$ cat config.mk
export PLATFORM = ihp-sg13g2
export DESIGN_NAME = ifc_logic_reduce_flat
export DESIGN_NICKNAME = d
export VERILOG_FILES = /design/src/rtl/ifc_logic_reduce_pkg.sv /design/src/rtl/ifc_logic_reduce_if.sv /design/src/rtl/ifc_res_fifo.sv /design/src/rtl/ifc_logic_reduce.sv /design/src/flat_wrapper.sv
export SDC_FILE = /design/constraint.sdc
export NUM_CORES = 1
export LEC_CHECK = 0
export BUFFER_PORTS_ARGS = -buffer_cell sg13g2_buf_2
export CAP_MARGIN = 5
export CORE_MARGIN = 24
export CORE_UTILIZATION = 30
export DETAILED_ROUTE_END_ITERATION = 16
export PLACE_DENSITY = 0.54
export SYNTH_ARGS = -nofsm -noshare
export SYNTH_HDL_FRONTEND = slang
export SYNTH_SLANG_ARGS = --single-unit
$ cat constraint.sdc
create_clock -name CLK -period 2.4 [get_ports CLK]
set_clock_uncertainty 0.1 [all_clocks]
set_input_delay 0.12 -clock CLK [delete_from_list [all_inputs] [get_ports CLK]]
set_output_delay 0.12 -clock CLK [all_outputs]
set_load 0.1 [all_outputs]
$ cat src/rtl/ifc_logic_reduce_pkg.sv
// rtl/ifc_logic_reduce_pkg.sv - shared types and reduction helper for ifc_logic_reduce
package ifc_logic_reduce_pkg;

  localparam int RES_CNT_W = 16;
  localparam int MAX_N     = 8;
  localparam int MAX_W     = 32;

  typedef enum logic [1:0] {
    MODE_OR  = 2'd0,
    MODE_AND = 2'd1,
    MODE_XOR = 2'd2,
    MODE_NOR = 2'd3
  } mode_t;

  // Channels at index >= n are ignored, so unused array entries never affect AND
  function automatic logic [MAX_W-1:0] reduce(
    input logic [MAX_N-1:0][MAX_W-1:0] ops,
    input int                          n,
    input mode_t                       mode
  );
    logic [MAX_W-1:0] acc;
    acc = ops[0];
    for (int i = 1; i < MAX_N; i++) begin
      if (i < n) begin
        case (mode)
          MODE_AND: acc = acc & ops[i];
          MODE_XOR: acc = acc ^ ops[i];
          default:  acc = acc | ops[i];
        endcase
      end
    end
    if (mode == MODE_NOR) acc = ~acc;
    return acc;
  endfunction

endpackage

$ cat src/rtl/ifc_logic_reduce_if.sv
// rtl/ifc_logic_reduce_if.sv - method-style handshake bundle for ifc_logic_reduce
interface ifc_logic_reduce_if
  import ifc_logic_reduce_pkg::*;
#(
  parameter int N_IN = 2,
  parameter int W    = 1
);
  logic [N_IN-1:0]      in_en;
  logic [N_IN*W-1:0]    in_data;
  logic [N_IN-1:0]      in_rdy;
  logic                 y_en;
  logic [W-1:0]         y_data;
  logic                 y_rdy;
  logic                 mode_en;
  logic [1:0]           mode_data;
  logic                 mode_rdy;
  logic [RES_CNT_W-1:0] res_count;

  modport master (
    output in_en, in_data, y_en, mode_en, mode_data,
    input  in_rdy, y_data, y_rdy, mode_rdy, res_count
  );

  modport slave (
    input  in_en, in_data, y_en, mode_en, mode_data,
    output in_rdy, y_data, y_rdy, mode_rdy, res_count
  );
endinterface

$ cat src/rtl/ifc_res_fifo.sv
// rtl/ifc_res_fifo.sv - synchronous result FIFO with MSB-wrap pointers
module ifc_res_fifo #(
  parameter int W     = 1,
  parameter int DEPTH = 2
) (
  input  logic         clk,
  input  logic         rst,
  input  logic         push,
  input  logic [W-1:0] push_data,
  input  logic         pop,
  output logic [W-1:0] pop_data,
  output logic         full,
  output logic         empty
);
  localparam int AW = $clog2(DEPTH);

  logic [W-1:0]  mem [DEPTH];
  logic [AW:0]   wr_ptr;
  logic [AW:0]   rd_ptr;

  assign empty    = (wr_ptr == rd_ptr);
  assign full     = ((wr_ptr ^ rd_ptr) == {1'b1, {AW{1'b0}}});
  // Head is forced to zero when empty so the output is defined out of reset
  assign pop_data = empty ? '0 : mem[rd_ptr[AW-1:0]];

  always_ff @(posedge clk) begin
    if (rst) begin
      wr_ptr <= '0;
      rd_ptr <= '0;
    end else begin
      if (push && !full) wr_ptr <= wr_ptr + 1'b1;
      if (pop && !empty) rd_ptr <= rd_ptr + 1'b1;
    end
  end

  always_ff @(posedge clk) begin
    if (push && !full) mem[wr_ptr[AW-1:0]] <= push_data;
  end

endmodule

$ cat src/rtl/ifc_logic_reduce.sv
// rtl/ifc_logic_reduce.sv - N-channel W-bit logic reduction with method handshakes
module ifc_logic_reduce
  import ifc_logic_reduce_pkg::*;
#(
  parameter int N_IN  = 2,
  parameter int W     = 1,
  parameter int DEPTH = 2
) (
  input  logic              CLK,
  input  logic              RST,
  ifc_logic_reduce_if.slave bus
);
  logic [N_IN-1:0]           valid;
  logic [N_IN-1:0][W-1:0]    opnd;
  mode_t                     mode;
  logic [RES_CNT_W-1:0]      res_count;
  logic [N_IN-1:0]           in_fire;
  logic                      compute;
  logic                      pop;
  logic                      fifo_full;
  logic                      fifo_empty;
  logic [MAX_N-1:0][MAX_W-1:0] ops_ext;
  logic [MAX_W-1:0]          red_full;
  logic [W-1:0]              result;
  logic                      unused_red;

  assign in_fire = bus.in_en & ~valid;
  assign compute = (&valid) && !fifo_full;
  assign pop     = bus.y_en && !fifo_empty;

  always_comb begin
    ops_ext = '0;
    for (int i = 0; i < N_IN; i++) ops_ext[i][W-1:0] = opnd[i];
  end

  assign red_full   = reduce(ops_ext, N_IN, mode);
  assign result     = red_full[W-1:0];
  assign unused_red = ^red_full;

  assign bus.in_rdy    = ~valid;
  assign bus.mode_rdy  = !(|valid) && !compute;
  assign bus.y_rdy     = !fifo_empty;
  assign bus.res_count = res_count;

  always_ff @(posedge CLK) begin
    if (RST) begin
      valid     <= '0;
      mode      <= MODE_OR;
      res_count <= '0;
    end else begin
      // Compute only fires with every slot full, so no put can race the clear
      if (compute) valid <= '0;
      else         valid <= valid | in_fire;
      if (bus.mode_en && bus.mode_rdy) mode <= mode_t'(bus.mode_data);
      if (pop) res_count <= res_count + 1'b1;
    end
  end

  always_ff @(posedge CLK) begin
    for (int i = 0; i < N_IN; i++) begin
      if (in_fire[i]) opnd[i] <= bus.in_data[i*W +: W];
    end
  end

  ifc_res_fifo #(
    .W     (W),
    .DEPTH (DEPTH)
  ) u_fifo (
    .clk       (CLK),
    .rst       (RST),
    .push      (compute),
    .push_data (result),
    .pop       (pop),
    .pop_data  (bus.y_data),
    .full      (fifo_full),
    .empty     (fifo_empty)
  );

endmodule
$ cat src/flat_wrapper.sv
// flat-port wrapper written by rule: the top's interface ports become plain ports
module ifc_logic_reduce_flat import ifc_logic_reduce_pkg::*;
#(
  parameter int N_IN  = 2,
  parameter int W     = 1,
  parameter int DEPTH = 2
)
  (CLK, RST, bus_in_en, bus_in_data, bus_y_en, bus_mode_en, bus_mode_data, bus_in_rdy, bus_y_data, bus_y_rdy, bus_mode_rdy, bus_res_count);
  ifc_logic_reduce_if #(.N_IN(N_IN), .W(W)) bus_i ();
  input  logic CLK;
  input  logic RST;
  input wire logic [$bits(bus_i.in_en)-1:0] bus_in_en;
  input wire logic [$bits(bus_i.in_data)-1:0] bus_in_data;
  input wire logic [$bits(bus_i.y_en)-1:0] bus_y_en;
  input wire logic [$bits(bus_i.mode_en)-1:0] bus_mode_en;
  input wire logic [$bits(bus_i.mode_data)-1:0] bus_mode_data;
  output wire logic [$bits(bus_i.in_rdy)-1:0] bus_in_rdy;
  output wire logic [$bits(bus_i.y_data)-1:0] bus_y_data;
  output wire logic [$bits(bus_i.y_rdy)-1:0] bus_y_rdy;
  output wire logic [$bits(bus_i.mode_rdy)-1:0] bus_mode_rdy;
  output wire logic [$bits(bus_i.res_count)-1:0] bus_res_count;
  assign bus_i.in_en = bus_in_en;
  assign bus_i.in_data = bus_in_data;
  assign bus_i.y_en = bus_y_en;
  assign bus_i.mode_en = bus_mode_en;
  assign bus_i.mode_data = bus_mode_data;
  assign bus_in_rdy = bus_i.in_rdy;
  assign bus_y_data = bus_i.y_data;
  assign bus_y_rdy = bus_i.y_rdy;
  assign bus_mode_rdy = bus_i.mode_rdy;
  assign bus_res_count = bus_i.res_count;
  ifc_logic_reduce #(.N_IN(N_IN), .W(W), .DEPTH(DEPTH)) u_core (.CLK(CLK), .RST(RST), .bus(bus_i));
endmodule
==> results by group <==
Outcome
  – Status: complete, no violations

Critical path
  – Element type at the critical path start: flop
  – Setup CP Type: reg2reg
  – CP Max Fanout: 8
  – Crit end category: flop
  – Crit path arrival time: 1.37 ns
  – CP Data Required Time: 2.40 ns

Route
  – Drt drc: 0
  – DR vias: 1190
  – Detailed Route WL: 5.01 mm
  – Number of routed nets with antenna violations: 0
  – First-pass DRT Iterations: 4
  – Drt via density: 5.00
  – Iter 0 DRT Violations: 52
  – Metal3 Wirelength: 2.12 mm
  – Post-DR wirelength/cell: 21.0 µm
  – Metal4 wire len: 18 µm
  – Metal2 WL: 2.87 mm

STA
  – Total Neg Setup Slack: 0 ns
  – Setup Viol. Count Final: 0
  – Period utilisation layout: 56.7%
  – Final worst path period need: 1.36 ns
  – Slew Limit Headroom: 91.1%
  – Unrepaired setup endpoints after global routing: no
  – Worst-margin pin slew: 0.224 ns
  – Max-fanout violation count: 0
  – Final hold viol count: 0
  – Max Slew Vio Count: 0
  – Max Fclk: 734 MHz
  – Post-layout worst setup margin: 1.04 ns

Synthesis
  – Largest area contributor in the netlist: dfrbpq_1
  – Prevailing post-synth register cell: dfrbpq_1
  – Post-Synthesis Cells: 163
  – Syn Area/Cell: 17.4 µm²
  – Post-synthesis register bit count: 29
  – Sequential share of the synthesized area: 50.0%
  – Main area contributors after synthesis: dfrbpq_1, mux2_1, nor2_1, nor2b_1, a21oi_1
  – XOR/XNOR Fraction of Synth Area: 3.58%
  – Top cells by count, synth: dfrbpq_1, nor2_1, mux2_1
  – Largest family of logic cells by synthesized area: simple AND/OR/NAND/NOR gates
  – Synth warn: 1
  – Synth Cell Area: 0.00284 mm²
  – Compound-cell area share of the yosys netlist: 6.90%
  – Share of the synthesized area in the top cell type: 50.0%
  – Simple-gate share of the synthesized area: 24.5%
  – Library cells used by synthesis: 26
  – Post-synthesis mux area share: 8.95%
  – Count leader, synth: dfrbpq_1

Global routing
  – GRT Overall Usage: 3.49%
  – Vias in the first global route: 1275
  – Grt Metal4 use: 0%
  – Metal3 usage in global routing: 5.59%
  – Global route hottest layer: Metal2
  – Metal2 Use GR: 8.74%
  – Congestion Overflow GR: 0
  – Initial antenna violation count: 0
  – First-pass GRT wire length: 7.96 mm
  – Largest net degree at the start of global routing: 9

Clocking
  – Clock transition at path regs: 0.04 ns
  – Clock tree root buffer cell: buf_4
  – Post-CTS sizing: 0
  – CTS tree: done
  – CTS Buf Count: 9
  – H-tree Lvls: 3
  – Skew-Pair Late Insertion Delay: 0.22 ns
  – Clock Sinks: 29
  – CTS max path bufs: 2

Die
  – Full die area: 0.0211 mm²
  – IO Count: 31
  – Initial core utilization: 31.0%
  – Die width: 145 µm
  – Tap cell count: 0
  – Die height: 145 µm
  – Placement row count: 25
  – Core area: 0.00916 mm²

Placement
  – DP Worst Slack: 1.05 ns
  – IO Port Bufs: 30
  – DP HPWL: 3.88 mm
  – Routability Congestion: 0.503

Power
  – NetSw: 235 µW
  – P per Cell Area: 321 mW/mm²
  – Clk pwr share: 23.1%
  – Internal: 886 µW
  – Reg power frac: 63.3%
  – Sw frac: 20.9%
  – Leakage: 0.364 µW
  – Worst vdd ir: 0.00154 V
  – Pwr Total: 1120 µW
  – Logic pwr share: 13.6%

Finish
  – Nets@finish: 247
  – Layout area overhead: 23.1%
  – Diode count: 0
  – Layout cell share with drive strength beyond 1: 18.9%
  – Fillers: 604

Flow run
  – Maxcap violations: 0

Min path
  – Worst min path class: in2reg
[what timing repair did]
action / in CTS / in global routing
endpoints found under the hold margin: 6 / 0
setup buffers: 0 / 0
hold buffers: 6 / 0
[critical path, cell delays in order, from the launching register on]
cell      delay [ns]
dfrbpq_1        0.22
and3_2          0.19
nand4_1         0.17
buf_1           0.20
nor3_1          0.17
mux2_1          0.19
[registers in the layout, indices dropped and copies added (netlist names), named ones only]
signal,count
u_core.u_fifo.wr_ptr,2
u_core.mode,2
u_core.u_fifo.mem,2
u_core.u_fifo.rd_ptr,2
u_core.opnd,2
u_core.bus.res_count,16
u_core.valid,2
[area by class of cell]
| class | instances | area [µm²] | area share [%] |
|---|---|---|---|
| flip-flops and latches | 29 | 1420 | 40.6 |
| inverters | 9 | 49.0 | 1.40 |
| repair buffers | 43 | 421 | 12.0 |
| tie cells | 29 | 210 | 6.02 |
| clock inverters | 3 | 16.3 | 0.467 |
| clock buffers | 9 | 131 | 3.74 |
| multi-input cells | 116 | 1250 | 35.7 |
[final timing paths]
kind | start | endpoint | slack (ns) | cells after the start
setup / recovery | u_core.bus.res_count[2]$_SDFFE_PP0P_ | u_core.bus.res_count[13]$_SDFFE_PP0P_ | 1.04 | 5
hold / removal | bus_mode_en | u_core.mode[0]$_SDFFE_PP0P_ | 0.01 | 3
setup reg to reg | u_core.bus.res_count[2]$_SDFFE_PP0P_ | u_core.bus.res_count[13]$_SDFFE_PP0P_ | 1.04 | 5
hold reg to reg | u_core.u_fifo.mem[0]$_DFFE_PP_ | u_core.u_fifo.mem[0]$_DFFE_PP_ | 0.22 | 1
[per-stage QoR]
stage	instances	utilization, %	hold slack, ns	area [µm²]
final	238	38.2	0.00966	3500
after global placement	220	35.5	0.207	3250
after detailed placement	220	35.5	0.210	3250
after CTS	238	38.2	0.00440	3500
after global routing	238	38.2	0.00144	3500
after floorplan	191	-	0.129	3040
[power by group through the flow]
stage                     clock network, µW  registers, µW  logic, µW
final                                   259            710        153
after floorplan                           0            722        118
after global routing                    298            713        166
after global placement                    0            717        147
after detailed placement                  0            718        149
after CTS                               272            710        155
[cell usage in the layout (no fill, tap or decap), types with 7 or more instances in the layout]
cell / synthesis / routed
a21oi_1: 11 / 11
buf_1: 4 / 7
buf_2: 0 / 30
buf_4: 1 / 9
dfrbpq_1: 29 / 29
inv_1: 9 / 12
mux2_1: 14 / 14
nand2_1: 9 / 9
nor2_1: 21 / 21
nor2b_1: 13 / 13
nor3_1: 7 / 7
o21ai_1: 8 / 8
tiehi: 1 / 29
[kinds of logic after synthesis]
logic type	count (synthesis)
xor gates and xnor gates	7
other	1
and+or+nand+nor	74
muxes	14
buffers and inverters	17
AOI/OAI and AO/OA	21
DFF	29
[routing by layer]
| metal | part of all wire, % | vias to the layer above |
|---|---|---|
| Metal1 | - | 690 |
| Metal3 | 42 | 9 |
| Metal5 | 0 | - |
| Metal2 | 57 | 491 |
| Metal4 | 0.36 | 0 |
(Power assumes the default switching activity.)
